File: src/rtl/program_loader.sv
// rtl/program_loader.sv - byte-stream boot loader that fills program memory and releases the core
// Optional checksum byte and check enabled by PROGRAM_LOADER_CSUM_EN.
module program_loader #(
    parameter int WORDS = 32,
    localparam int AW = (WORDS > 1) ? $clog2(WORDS) : 1
) (
    input  logic          clk,
    input  logic          Reset,
    input  logic [7:0]    InData,
    input  logic          InValid,
    output logic          InReady,
    output logic          PM_WE,
    output logic [AW-1:0] PM_Addr,
    output logic [12:0]   PM_Data,
    output logic          CoreRun,
    output logic          Busy,
    output logic          Error
);

    localparam logic [8:0] MAX_N = 9'(WORDS);

    typedef enum logic [2:0] {
        S_IDLE, S_COUNT, S_HI, S_LO, S_CSUM, S_RUN, S_ERR
    } state_t;

`ifdef PROGRAM_LOADER_CSUM_EN
    localparam state_t AFTER_LAST = S_CSUM;
`else
    localparam state_t AFTER_LAST = S_RUN;
`endif

    state_t        state_q, state_d;
    logic [AW-1:0] addr_q, last_q;
    logic [4:0]    hi_q;
    logic          in_ready_q, pm_we_q, core_run_q, busy_q, error_q;
    logic [AW-1:0] pm_addr_q;
    logic [12:0]   pm_data_q;
    logic          accept;
`ifdef PROGRAM_LOADER_CSUM_EN
    logic [7:0]    csum_q;
`endif

    assign accept = InValid & in_ready_q;

    always_comb begin
        state_d = state_q;
        if (accept) begin
            case (state_q)
                S_IDLE, S_ERR: if (InData == 8'hA5) state_d = S_COUNT;
                S_COUNT: state_d = (InData == 8'h00 || {1'b0, InData} > MAX_N) ? S_ERR : S_HI;
                S_HI:    state_d = (InData[7:5] != 3'b000) ? S_ERR : S_LO;
                S_LO:    state_d = (addr_q != last_q) ? S_HI : AFTER_LAST;
`ifdef PROGRAM_LOADER_CSUM_EN
                S_CSUM:  state_d = (InData == csum_q) ? S_RUN : S_ERR;
`endif
                default: state_d = state_q;
            endcase
        end
    end

    // Status outputs are registered from the next state so they line up with state_q.
    always_ff @(posedge clk or posedge Reset) begin
        if (Reset) begin
            state_q    <= S_IDLE;
            addr_q     <= '0;
            last_q     <= '0;
            hi_q       <= '0;
            in_ready_q <= 1'b1;
            pm_we_q    <= 1'b0;
            pm_addr_q  <= '0;
            pm_data_q  <= '0;
            core_run_q <= 1'b0;
            busy_q     <= 1'b0;
            error_q    <= 1'b0;
`ifdef PROGRAM_LOADER_CSUM_EN
            csum_q     <= '0;
`endif
        end else begin
            state_q    <= state_d;
            in_ready_q <= (state_d != S_RUN);
            core_run_q <= (state_d == S_RUN);
            error_q    <= (state_d == S_ERR);
            busy_q     <= state_d inside {S_COUNT, S_HI, S_LO, S_CSUM};
            pm_we_q    <= 1'b0;
            if (accept) begin
                case (state_q)
                    S_COUNT: begin
                        addr_q <= '0;
                        last_q <= AW'(InData - 8'd1);
`ifdef PROGRAM_LOADER_CSUM_EN
                        csum_q <= '0;
`endif
                    end
                    S_HI: begin
                        hi_q <= InData[4:0];
`ifdef PROGRAM_LOADER_CSUM_EN
                        csum_q <= csum_q ^ InData;
`endif
                    end
                    S_LO: begin
                        pm_we_q   <= 1'b1;
                        pm_addr_q <= addr_q;
                        pm_data_q <= {hi_q, InData};
`ifdef PROGRAM_LOADER_CSUM_EN
                        csum_q    <= csum_q ^ InData;
`endif
                        if (addr_q != last_q) addr_q <= addr_q + AW'(1);
                    end
                    default: ;
                endcase
            end
        end
    end

    assign InReady = in_ready_q;
    assign PM_WE   = pm_we_q;
    assign PM_Addr = pm_addr_q;
    assign PM_Data = pm_data_q;
    assign CoreRun = core_run_q;
    assign Busy    = busy_q;
    assign Error   = error_q;

endmodule

File: config.mk
export PLATFORM = asap7
export DESIGN_NAME = program_loader
export DESIGN_NICKNAME = d
export VERILOG_FILES = /design/src/rtl/program_loader.sv
export SDC_FILE = /design/constraint.sdc
export NUM_CORES = 1
export LEC_CHECK = 0
export BUFFER_PORTS_ARGS = -buffer_cell BUFx2_ASAP7_75t_R
export CAP_MARGIN = 20
export CORE_MARGIN = 0.75
export CORE_UTILIZATION = 45
export CORNER = WC
export CTS_CLUSTER_DIAMETER = 50
export CTS_CLUSTER_SIZE = 16
export DETAILED_ROUTE_END_ITERATION = 8
export PLACE_DENSITY = 0.77
export SYNTH_ARGS = -nofsm -noshare
export SYNTH_HDL_FRONTEND = slang
export SYNTH_SLANG_ARGS = --single-unit
export TNS_END_PERCENT = 100
File: constraint.sdc
# times in ps, capacitances in fF
create_clock -name clk -period 1240 [get_ports clk]
set_input_delay 62 -clock clk [delete_from_list [all_inputs] [get_ports clk]]
set_output_delay 62 -clock clk [all_outputs]
set_load 2 [all_outputs]
# [Word level (Yosys, flattened, before mapping)]
# Cells that the tools add are included.
[classes] n_reduce_logical=11 muxes=10 bitwise=1 n_eq_ne=14 n_addsub=2 n_lt_le_gt_ge=1
[op_table] operator="$mux W3" count=5
[op_table] operator="$eq A3 B2 Y1 const B" count=4
[op_table] operator="$eq A3 B3 Y1 const B" count=4
[op_table] operator="$pmux W3 S4" count=1
[op_table] operator="$pmux W5 S2" count=1
[op_table] operator="$eq A8 B8 Y1 const B" count=1
[op_table] operator="$gt A8 B6 Y1 const B" count=1
[op_table] operator="$logic_not A8 Y1" count=1
[op_table] operator="$eq A3 B1 Y1 const B" count=2
[op_table] operator="$reduce_and A2 Y1" count=3
[op_table] operator="$add A5 B1 Y5 const B" count=1
[op_table] operator="$mux W5" count=1
[op_table] operator="$ne A5 B5 Y1" count=1
[op_table] operator="$sub A5 B1 Y5 const B" count=1
[op_table] operator="$reduce_bool A4 Y1" count=1
[op_table] operator="$logic_not A3 Y1" count=1
[op_table] operator="$ne A3 B3 Y1 const B" count=1
[op_table] operator="$reduce_and A3 Y1" count=1
[op_table] operator="$reduce_bool A3 Y1" count=1
[op_table] operator="$mux W1" count=2
[op_table] operator="$ne A2 B2 Y1 const B" count=1
[op_table] operator="$reduce_bool A2 Y1" count=1
[op_table] operator="$reduce_or A2 Y1" count=1
[op_table] operator="$and A1 B1 Y1" count=1
[op_table] operator="$logic_or A1 B1 Y1" count=1
[word_totals] inputBits=11 word_cells=50 register_bits=41 out_inout_bits=23

# [Depth between registers and ports, before layout]
# Gate-level depths: netlist of run 1.
[logic_depth] depth_word=7 depth_mapped=7 depth_no_buf=6

# [Worst setup path after synthesis of run 1]
# No wires, ideal clock.
[synth_path] kind="reg-to-reg" start="register addr_q[4]" end="register core_run_q (netlist: CoreRun)" path_stages_with_launch=7 slack_ps=789.7 setup_ps=33.9 path_buffers=0 arrival_ps=416.4 t_required_ps=1206.1 period_less_slack_ps=450.3 path_cell_list="DFFASRHQNx1 XOR2x2 OR5x1 OR2x2 AO32x1 NOR2x1 AND2x2"
[synth_between] elab_chain_cells=5
[synth_rtl] item="start, declared" line="33" source="logic [AW-1:0] addr_q, last_q;"
[synth_rtl] item="start signal, assigned" line="107" source="if (addr_q != last_q) addr_q <= addr_q + AW'(1);"
[synth_rtl] item="$ne A5 B5 Y1" line="52" source="S_LO: state_d = (addr_q != last_q) ? S_HI : AFTER_LAST;"
[synth_rtl] item="$mux W3" line="52"
[synth_rtl] item="$pmux W3 S4" line="48" source="case (state_q)"
[synth_rtl] item="$mux W3" line="47" source="if (accept) begin"
[synth_rtl] item="$eq A3 B3 Y1" line="81" source="core_run_q <= (state_d == S_RUN);"
[synth_rtl] item="end signal, assigned" line="81"
[synth_rtl] item="end, declared" line="35" source="logic in_ready_q, pm_we_q, core_run_q, busy_q, error_q;"
# No other way between the ends.
# A chain may end at the register's enable or synchronous reset.

# [Worst setup path after layout of run 1]
[layout_path] start="register state_q[2]" end="register addr_q[4]"
[layout_between] elab_chain_cells=3 word_cells_on_any_way=6 classes_between="3 x eq/ne; 1 x mux; 2 x reduce/logical"
[layout_rtl] item="start, declared" line="32" source="state_t state_q, state_d;"
[layout_rtl] item="start signal, assigned" line="79" source="state_q <= state_d;"
[layout_rtl] item="$eq A3 B2 Y1 or $eq A3 B1 Y1 (tied branches)" line="86" source="case (state_q)"
[layout_rtl] item="$ne A2 B2 Y1 (no line) or $reduce_bool A2 Y1 (tied branches)"
[layout_rtl] item="$reduce_and A3 Y1 (no line)"
# Parallel ways exist; a longest one is shown, timed or not.

==> results of run 1 <==
## stage by stage
stage / instances / total power, mW / hold WS, ps / util (%)
floorplan: 251 / 0.04289 / 75.77 / -
global placement: 339 / 0.04628 / 81.22 / 54.34
detailed placement: 339 / 0.04646 / 81.64 / 54.34
CTS: 348 / 0.06233 / 5.602 / 55.50
global route: 348 / 0.06444 / 0.8004 / 55.50
finish: 348 / 0.06184 / 5.758 / 55.50
## layout make-up
class / instances / area [um2] / area share (%)
multi-input cells: 125 / 12.87 / 34.89
inverters: 38 / 1.691 / 4.583
repair buffers: 35 / 2.552 / 6.914
clock inverters: 2 / 0.1604 / 0.4346
clock buffers: 6 / 0.5395 / 1.462
tie cells: 41 / 1.793 / 4.860
well taps: 60 / 1.750 / 4.741
flip-flops and latches: 41 / 15.54 / 42.12
## worst max-delay path by stage
| stage | from | to | slack (ps) |
|---|---|---|---|
| finish | state_q[2]$_DFF_PP0_ | addr_q[4]$_DFFE_PP0P_ | 674 |
| global route | state_q[2]$_DFF_PP0_ | addr_q[4]$_DFFE_PP0P_ | 657 |
| CTS | state_q[2]$_DFF_PP0_ | addr_q[4]$_DFFE_PP0P_ | 685 |
| detailed placement | state_q[2]$_DFF_PP0_ | addr_q[4]$_DFFE_PP0P_ | 696 |
| global placement | state_q[2]$_DFF_PP0_ | addr_q[4]$_DFFE_PP0P_ | 712 |
| floorplan | addr_q[4]$_DFFE_PP0P_ | CoreRun$_DFF_PP0_ | 790 |
## synthesized netlist by cell type
library cell and count:
AND2x2 5, OAI21x1 2, XNOR2x2 4, OR4x1 5, AND3x1 9, OR2x2 12
AND4x1 2, AO21x1 2, BUFx2 5, AOI211x1 1, OAI22x1 1, TIEHIx1 1
DFFASRHQNx1 41, NAND2x1 26, OA33x2 1, INVx1 37, OA21x2 30, AOI22x1 1
OR5x1 4, NOR2x1 4, BUFx3 1, INVx2 1, OR3x1 4, XOR2x2 6
AO32x1 1, AOI21x1 4, XNOR2x1 1
## routing by layer
| layer | GRT usage (%) | vias to the layer above |
|---|---|---|
| M2 | 14.70 | 1143 |
| M7 | 0 | - |
| M3 | 14.44 | 114 |
| M6 | 0 | 0 |
| M4 | 2.448 | 30 |
| M1 | - | 786 |
| M5 | 2.074 | 0 |
## worst min-delay path: cells and delay by family
family	cells	cell delay, ps
buffers and inverters	3	80
## registers in the layout (all words and copies together) (netlist names)
signal,count
last_q,5
state_q,3
PM_WE,1
hi_q,5
Busy,1
CoreRun,1
InReady,1
PM_Addr,5
addr_q,5
PM_Data,13
Error,1
## report_power, final
part	internal, mW	switching [mW]	total [mW]
Sequential	0.0291	0.00245	0.0317
Clock	0.00599	0.0101	0.0161
Combinational	0.00736	0.00645	0.0140
Total	0.0425	0.0190	0.0618
## logic make-up (layout without fill, tap and decap cells)
kind of cell	Yosys count	count (layout)	synth area share, %
buffers and inverters	44	81	6.959
other	1	41	0.1430
AOI/OAI and AO/OA	43	43	15.25
and+or+nand+nor	71	71	21.02
xor gates and xnor gates	11	11	5.815
DFF	41	41	50.81
## timing repair
item                                    4_1_cts  5_1_grt
hold buffers                                  1        0
hold endpoints to repair                     10        0
endpoints found under the setup margin        0        0
==> flow_metrics.py, run 1 <==
metrics = {
    "route": {
        "wl_m2_um": 188,
        "drc": 0,
        "drt_iter0_markers": 36,
        "dr.pass1.iters": 2,
        "dr_wl_m4_um": 41,
        "highest_layer": "M5",
        "ant_nets": 0,
        "wire_per_inst_um": 1.460,
        "dr_wl_m3_um": 260,
        "routed_wl_um": 508,
        "via_per_inst": 5.957,
        "vias": 2073,
    },
    "synth": {
        "synth_seq_area_share_pct": 50.81,
        "ys_types": 27,
        "synth.avg_cell_area_um2": 0.1450,
        "synth_warnings": 1,
        "synth_top_area_share_pct": 50.81,
        "netlist_area_um2": 30.59,
        "synth_cells": 211,
        "synth_area_leader_cell": "DFFASRHQNx1",
        "synthTopCellsByArea": "DFFASRHQNx1, OA21x2, NAND2x1",
        "ys_ff_latch": 41,
    },
    "setup_path": {
        "reg2reg_depth": 5,
        "rr_startpoint": "state_q[2]$_DFF_PP0_",
        "cpPeakStageDelay_ps": 150,
        "path_cells": "INVx1 -> OR5x1 -> INVx2 -> NAND2x1 -> OAI22x1",
        "crit_buf_inv": 2,
        "critPathKind": "flop to flop",
        "timing.reg2reg.setup_slack_ps": 674,
        "critPathArrivalTime_ps": 615,
        "endpoint_kind": "flop",
        "cp-start-kind": "flop",
        "critPathTopFamily": "simple AND/OR/NAND/NOR gates",
        "crit_slowest_cell": "OR5x1",
        "cp.depth": 5,
        "r2r-end": "addr_q[4]$_DFFE_PP0P_",
        "crit_path_max_fanout": 24,
        "critPathRequiredTime_ps": 1289,
    },
    "grt": {
        "grt_pass1_vias": 1946,
        "gr-usage-all-layers_pct": 6.933,
        "overflow": 0,
        "grt_max_degree": 32,
        "grt_pass1_wl_um": 873,
    },
    "clock_network": {
        "path_clk_slew_ps": 60,
        "clock_path_buffers": 2,
        "cts_resized": 0,
        "post-cts-setup-buffer-count": 0,
        "cts_tree": "done",
        "cts.sinks": 41,
        "ctsHtreeMaxLevel": 2,
        "numCtsBuffers": 5,
        "clk_latency_ps": 82,
        "cts-root-buf": "BUFx2",
    },
    "floorplan": {
        "rows": 30,
        "die_h_um": 9.744,
        "die-area_um2": 94.95,
        "start_util_pct": 46.01,
        "die_x_um": 9.744,
        "core_area_um2": 66.48,
        "ios": 34,
    },
    "place": {
        "port_buffers": 33,
        "dpl_cell_area_um2": 36.13,
        "hpwl_um": 381.4,
        "gp_congestion": 0.5329,
        "dp_slack_ps": 695.6,
    },
    "sta": {
        "fin_crit_sh_pct": 45.62,
        "worst_pin_slew_ps": 214.0,
        "final.setup.tns_ps": 0,
        "rsz0062_at_grt": "false",
        "maxSlewHeadroom_pct": 33.12,
        "finalClockSkew_ps": 8.220,
        "finalMaxSlewViolations": 0,
        "hold_viol": 0,
        "max_freq_ghz": 1.768,
        "period_minus_slack_ps": 565.7,
        "setup_viol": 0,
        "worst_slack_ps": 674.3,
    },
    "power": {
        "powerDensity_mw_per_mm2": 1676,
        "power.leakage_nw": 321.6,
        "max-vdd-ir-drop_mv": 0.4240,
    },
    "final_layout": {
        "n_fill_cell": 376,
        "syn2layout_area_growth_pct": 20.64,
        "final_net_count": 298,
        "layout-drive-gt1-share_pct": 35.76,
        "antenna_cells": 0,
        "mostFrequentLayoutCells": "DFFASRHQNx1, TIEHIx1, BUFx2, INVx1, OA21x2",
        "final_area_um2": 36.90,
    },
    "min_path": {
        "min_path_type": "primary input to async pin",
    },
    "run_status": {
        "outcome": "finished, final reports clean",
    },
    "run": {
        "max_cap_violations": 0,
    },
}
Power figures use the tool's default switching activity.
==> run 2, diff against run 1 <==
Clock period 1240 ps to 550 ps, I/O delays scaled along.
==> run 2 against run 1 <==
Clock power grew 130%; fmax up 16%; largest cell class unchanged; critical path type unchanged; count of clock-buffer cells in the layout unchanged.
==> flow_metrics.py, run 2 (synthesis gave the netlist of run 1 again) <==
metrics = {
    "floorplan": {
        "ios": 34,
        "die_h_um": 9.744,
        "rows": 30,
        "die-area_um2": 94.95,
        "start_util_pct": 46.01,
        "core_area_um2": 66.48,
        "die_x_um": 9.744,
    },
    "place": {
        "hpwl_um": 387.1,
        "gp_congestion": 0.5105,
        "dpl_cell_area_um2": 36.46,
        "port_buffers": 33,
        "dp.cells": 343,
    },
    "route": {
        "wl_m2_um": 209,
        "drt_iter0_markers": 23,
        "via_per_inst": 5.762,
        "dr_wl_m3_um": 252,
        "drc": 0,
        "dr_wl_m4_um": 35,
        "ant_nets": 0,
        "dr.pass1.iters": 4,
        "wire_per_inst_um": 1.412,
        "routed_wl_um": 511,
        "highest_layer": "M5",
        "vias": 2086,
    },
    "setup_path": {
        "cpPeakStageDelay_ps": 132,
        "cp.depth": 6,
        "reg2reg_depth": 6,
        "crit_slowest_cell": "DFFASRHQNx1",
        "critPathKind": "flop to flop",
        "critPathCapture": "CoreRun$_DFF_PP0_",
        "critPathArrivalTime_ps": 541,
        "startpoint": "addr_q[4]$_DFFE_PP0P_",
        "cp-start-kind": "flop",
        "path_cells": "XOR2x2 -> OR5x1 -> OR2x2 -> AO32x1 -> NOR2x1 -> AND2x2",
        "timing.reg2reg.setup_slack_ps": 63,
        "crit_path_max_fanout": 4,
        "critPathTopFamily": "simple AND/OR/NAND/NOR gates",
        "r2r-end": "CoreRun$_DFF_PP0_",
        "critPathRequiredTime_ps": 604,
        "crit_buf_inv": 0,
        "rr_startpoint": "addr_q[4]$_DFFE_PP0P_",
        "endpoint_kind": "flop",
    },
    "final_layout": {
        "final_common_cell": "BUFx2",
        "syn2layout_area_growth_pct": 24.17,
        "final_net_count": 312,
        "mostFrequentLayoutCells": "BUFx2, DFFASRHQNx1, TIEHIx1, INVx1, OA21x2",
        "seqCellArea_um2": 15.54,
        "layout-drive-gt1-share_pct": 38.74,
        "finalNonFillerCells": 362,
        "multi_input_area_um2": 12.87,
        "fin_util_pct": 57.13,
        "largest_reg_flops": 13,
        "antenna_cells": 0,
        "n_fill_cell": 375,
        "final_area_um2": 37.98,
    },
    "run": {
        "max_cap_violations": 0,
    },
    "clock_network": {
        "cts_resized": 0,
        "path_clk_slew_ps": 58,
        "clock_path_buffers": 2,
        "ctsHtreeMaxLevel": 2,
        "cts.sinks": 41,
        "clk_latency_ps": 81,
        "numCtsBuffers": 5,
        "cts-root-buf": "BUFx2",
        "cts_tree": "done",
    },
    "sta": {
        "max_freq_ghz": 2.055,
        "fin_crit_sh_pct": 88.49,
        "finalMaxSlewViolations": 0,
        "setup_viol": 0,
        "rsz0062_at_grt": "false",
        "hold_viol": 0,
        "finalClockSkew_ps": 8.625,
        "period_minus_slack_ps": 486.7,
        "maxSlewHeadroom_pct": 49.82,
        "worst_pin_slew_ps": 160.6,
        "final.setup.tns_ps": 0,
    },
    "grt": {
        "gr-usage-all-layers_pct": 6.878,
        "grt_pass1_wl_um": 854,
        "overflow": 0,
        "grt_max_degree": 26,
        "grt_pass1_vias": 1923,
    },
    "power": {
        "power.leakage_nw": 342.2,
        "powerDensity_mw_per_mm2": 3704,
        "max-vdd-ir-drop_mv": 1.043,
        "finalPower_uw": 140.7,
    },
    "min_path": {
        "min_path_type": "primary input to flop",
        "worstHoldPathCells": 3,
    },
    "run_status": {
        "outcome": "finished, final reports clean",
    },
}
## run 2: tightest hold or removal path, delay by kind of cell
family / cells / cell delay (ps)
buf+inv: 2 / 58
compound gates: 1 / 38
## run 2: worst min path at each step
stage	from	end	slack, ps
finish	InData[3]	hi_q[3]$_DFFE_PP0P_	9
global route	InData[3]	hi_q[3]$_DFFE_PP0P_	2
CTS	InData[7]	PM_Data[7]$_DFFE_PP0P_	1
detailed placement	Reset	PM_Data[0]$_DFFE_PP0P_	77
global placement	Reset	PM_WE$_DFF_PP0_	76
floorplan	InData[3]	last_q[3]$_DFFE_PP0P_	41
## run 2: metrics by stage
| step | hold slack (ps) | worst slack, ps |
|---|---|---|
| floorplan | 41.27 | 99.72 |
| global placement | 76.16 | 86.08 |
| detailed placement | 76.70 | 78.38 |
| CTS | 1.491 | 63.66 |
| global route | 2.358 | 55.29 |
| finish | 9.360 | 63.32 |
## run 2: area by class of cell
cell class | count | share of cell area, %
inverter | 38 | 4.453
tie | 41 | 4.722
sequential | 41 | 40.92
tap | 60 | 4.607
multi-input combinational | 125 | 33.90
clock buffer | 6 | 1.497
timing repair buffer | 49 | 9.520
clock inverter | 2 | 0.3839
## run 2: repair_timing
item	4_1_cts	5_1_grt
endpoints found under the hold margin	32	2
setup buffers	0	0
endpoints found under the setup margin	0	0
hold buffers	9	2
## run 2: power breakdown
part	internal (mW)	switching [mW]	leakage (nW)	total (mW)
clock	0.0146	0.0225	11.1	0.0371
combinational	0.0173	0.0148	227	0.0323
sequential	0.0657	0.00543	104	0.0712
## run 2: per-layer routing
layer	GRT usage, %	up-vias
M6	0	0
M7	0	-
M4	2.491	28
M2	15.90	1144
M5	1.765	0
M1	-	815
M3	13.43	99
==> run 3, diff against run 2 <==
Settings changed: BUFFER_PORTS_ARGS -buffer_cell BUFx2_ASAP7_75t_R to not set, DONT_BUFFER_PORTS set to 1, PLACE_DENSITY 0.77 to 0.72.
==> run 3 against run 2 <==
Non-clock buffer count shrank 19; largest power group unchanged; clock power down 4%; fmax increased by 1.5%; sequential power about the same; final area down 4.0%; count of clock-buffer cells in the layout unchanged.
==> flow_metrics.py, run 3 (synthesis gave the netlist of run 1 again) <==
metrics = {
    "run_status": {
        "outcome": "finished, final reports clean",
    },
    "route": {
        "wire_per_inst_um": 1.576,
        "routed_wl_um": 539,
        "via_per_inst": 5.912,
        "ant_nets": 0,
        "dr.pass1.iters": 2,
        "vias": 2022,
        "drc": 0,
        "drt_iter0_markers": 26,
    },
    "clock_network": {
        "ctsHtreeMaxLevel": 2,
        "cts_resized": 0,
        "cts-root-buf": "BUFx2",
        "clk_latency_ps": 81,
        "clock_path_buffers": 2,
        "cts.sinks": 41,
        "numCtsBuffers": 5,
        "post-cts-setup-buffer-count": 0,
        "cts_tree": "done",
        "cts_hold_buf": 23,
        "path_clk_slew_ps": 56,
    },
    "sta": {
        "finalClockSkew_ps": 9.966,
        "period_minus_slack_ps": 479.3,
        "setup_viol": 0,
        "final.setup.tns_ps": 0,
        "finalMaxSlewViolations": 0,
        "fin_crit_sh_pct": 87.14,
        "hold_viol": 0,
        "max_freq_ghz": 2.086,
        "rsz0062_at_grt": "false",
        "maxSlewHeadroom_pct": 50.25,
        "worst_pin_slew_ps": 159.2,
        "fin_hold_ws_ps": 7.382,
    },
    "floorplan": {
        "die_x_um": 9.744,
        "start_util_pct": 46.01,
        "die-area_um2": 94.95,
        "ios": 34,
        "die_h_um": 9.744,
        "core_area_um2": 66.48,
        "rows": 30,
    },
    "final_layout": {
        "mostFrequentLayoutCells": "DFFASRHQNx1, TIEHIx1, INVx1, BUFx2, OA21x2",
        "syn2layout_area_growth_pct": 19.26,
        "final_net_count": 293,
        "largest_reg_flops": 13,
        "fin_util_pct": 54.87,
        "layout-drive-gt1-share_pct": 34.40,
        "antenna_cells": 0,
    },
    "setup_path": {
        "cp-start-kind": "flop",
        "critPathArrivalTime_ps": 533,
        "critPathKind": "flop to flop",
        "crit_path_max_fanout": 4,
        "r2r-end": "CoreRun$_DFF_PP0_",
        "critPathRequiredTime_ps": 604,
        "endpoint_kind": "flop",
        "reg2reg_depth": 6,
        "timing.reg2reg.setup_slack_ps": 71,
        "rr_startpoint": "addr_q[3]$_DFFE_PP0P_",
    },
    "power": {
        "power.leakage_nw": 317.3,
        "max-vdd-ir-drop_mv": 0.8849,
        "powerDensity_mw_per_mm2": 3764,
    },
    "min_path": {
        "min_to": "PM_Data[1]$_DFFE_PP0P_",
        "hold_start": "InData[1]",
        "min_path_type": "primary input to flop",
        "worstHoldPathCells": 3,
    },
    "place": {
        "gp_congestion": 0.5163,
        "hpwl_um": 382.4,
        "port_buffers": 0,
    },
    "grt": {
        "grt_max_degree": 25,
        "grt_pass1_vias": 1961,
        "grt_pass1_wl_um": 901,
        "overflow": 0,
        "gr-usage-all-layers_pct": 7.297,
    },
    "run": {
        "max_cap_violations": 0,
    },
}
[run 3: cell count changes in the layout (fill, tap and decap cells not counted), sizes merged]
cell | before | now
BUF | 55 | 36
INV | 40 | 39
[run 3: routing by layer]
| metal | wire length, um | track usage [%] | vias to the layer above |
|---|---|---|---|
| M1 | - | - | 775 |
| M5 | 18 | 1.986 | 0 |
| M4 | 35 | 2.195 | 27 |
| M6 | 0 | 0 | 0 |
| M2 | 207 | 15.46 | 1121 |
| M3 | 277 | 15.67 | 99 |
| M7 | 0 | 0 | - |
[run 3: layout make-up]
type,instances,area (um2)
tap,60,1.750
tie,41,1.793
inverter,38,1.691
fill,358,30.01
multi-input combinational,125,12.87
clock buffer,6,0.5686
sequential,41,15.54
clock inverter,1,0.07290
timing repair buffer,30,2.187
[run 3: worst max-delay path by stage]
stage	start	endpoint	slack [ps]	depth (start not counted)
global route	addr_q[3]$_DFFE_PP0P_	CoreRun$_DFF_PP0_	55	6
detailed placement	addr_q[4]$_DFFE_PP0P_	CoreRun$_DFF_PP0_	78	6
global placement	addr_q[4]$_DFFE_PP0P_	CoreRun$_DFF_PP0_	85	6
CTS	addr_q[4]$_DFFE_PP0P_	CoreRun$_DFF_PP0_	70	6
floorplan	addr_q[4]$_DFFE_PP0P_	CoreRun$_DFF_PP0_	100	6
finish	addr_q[3]$_DFFE_PP0P_	CoreRun$_DFF_PP0_	71	6
[run 3: power by group]
group / total (mW) / switching, mW / internal (mW)
combinational: 0.0306 / 0.0143 / 0.0160
sequential: 0.0710 / 0.00515 / 0.0657
clock: 0.0358 / 0.0219 / 0.0139
total: 0.137 / 0.0413 / 0.0957
[run 3: worst max-delay path: stages, from the launching register on]
cell and delay, ps:
DFFASRHQNx1 128, XOR2x2 52, OR5x1 96, OR2x2 54, AO32x1 60, NOR2x1 29, AND2x2 35
[run 3: per-stage QoR]
stage / cells / cell area [um2] / setup WS, ps / power (mW)
2_1_floorplan: 251 / 32.34 / 99.72 / 0.09633
3_3_place_gp: 309 / 33.94 / 84.67 / 0.09857
6_report: 342 / 36.48 / 70.73 / 0.1373
5_1_grt: 342 / 36.48 / 54.63 / 0.1423
3_5_place_dp: 309 / 33.94 / 78.03 / 0.09884
4_1_cts: 339 / 36.26 / 69.63 / 0.1376
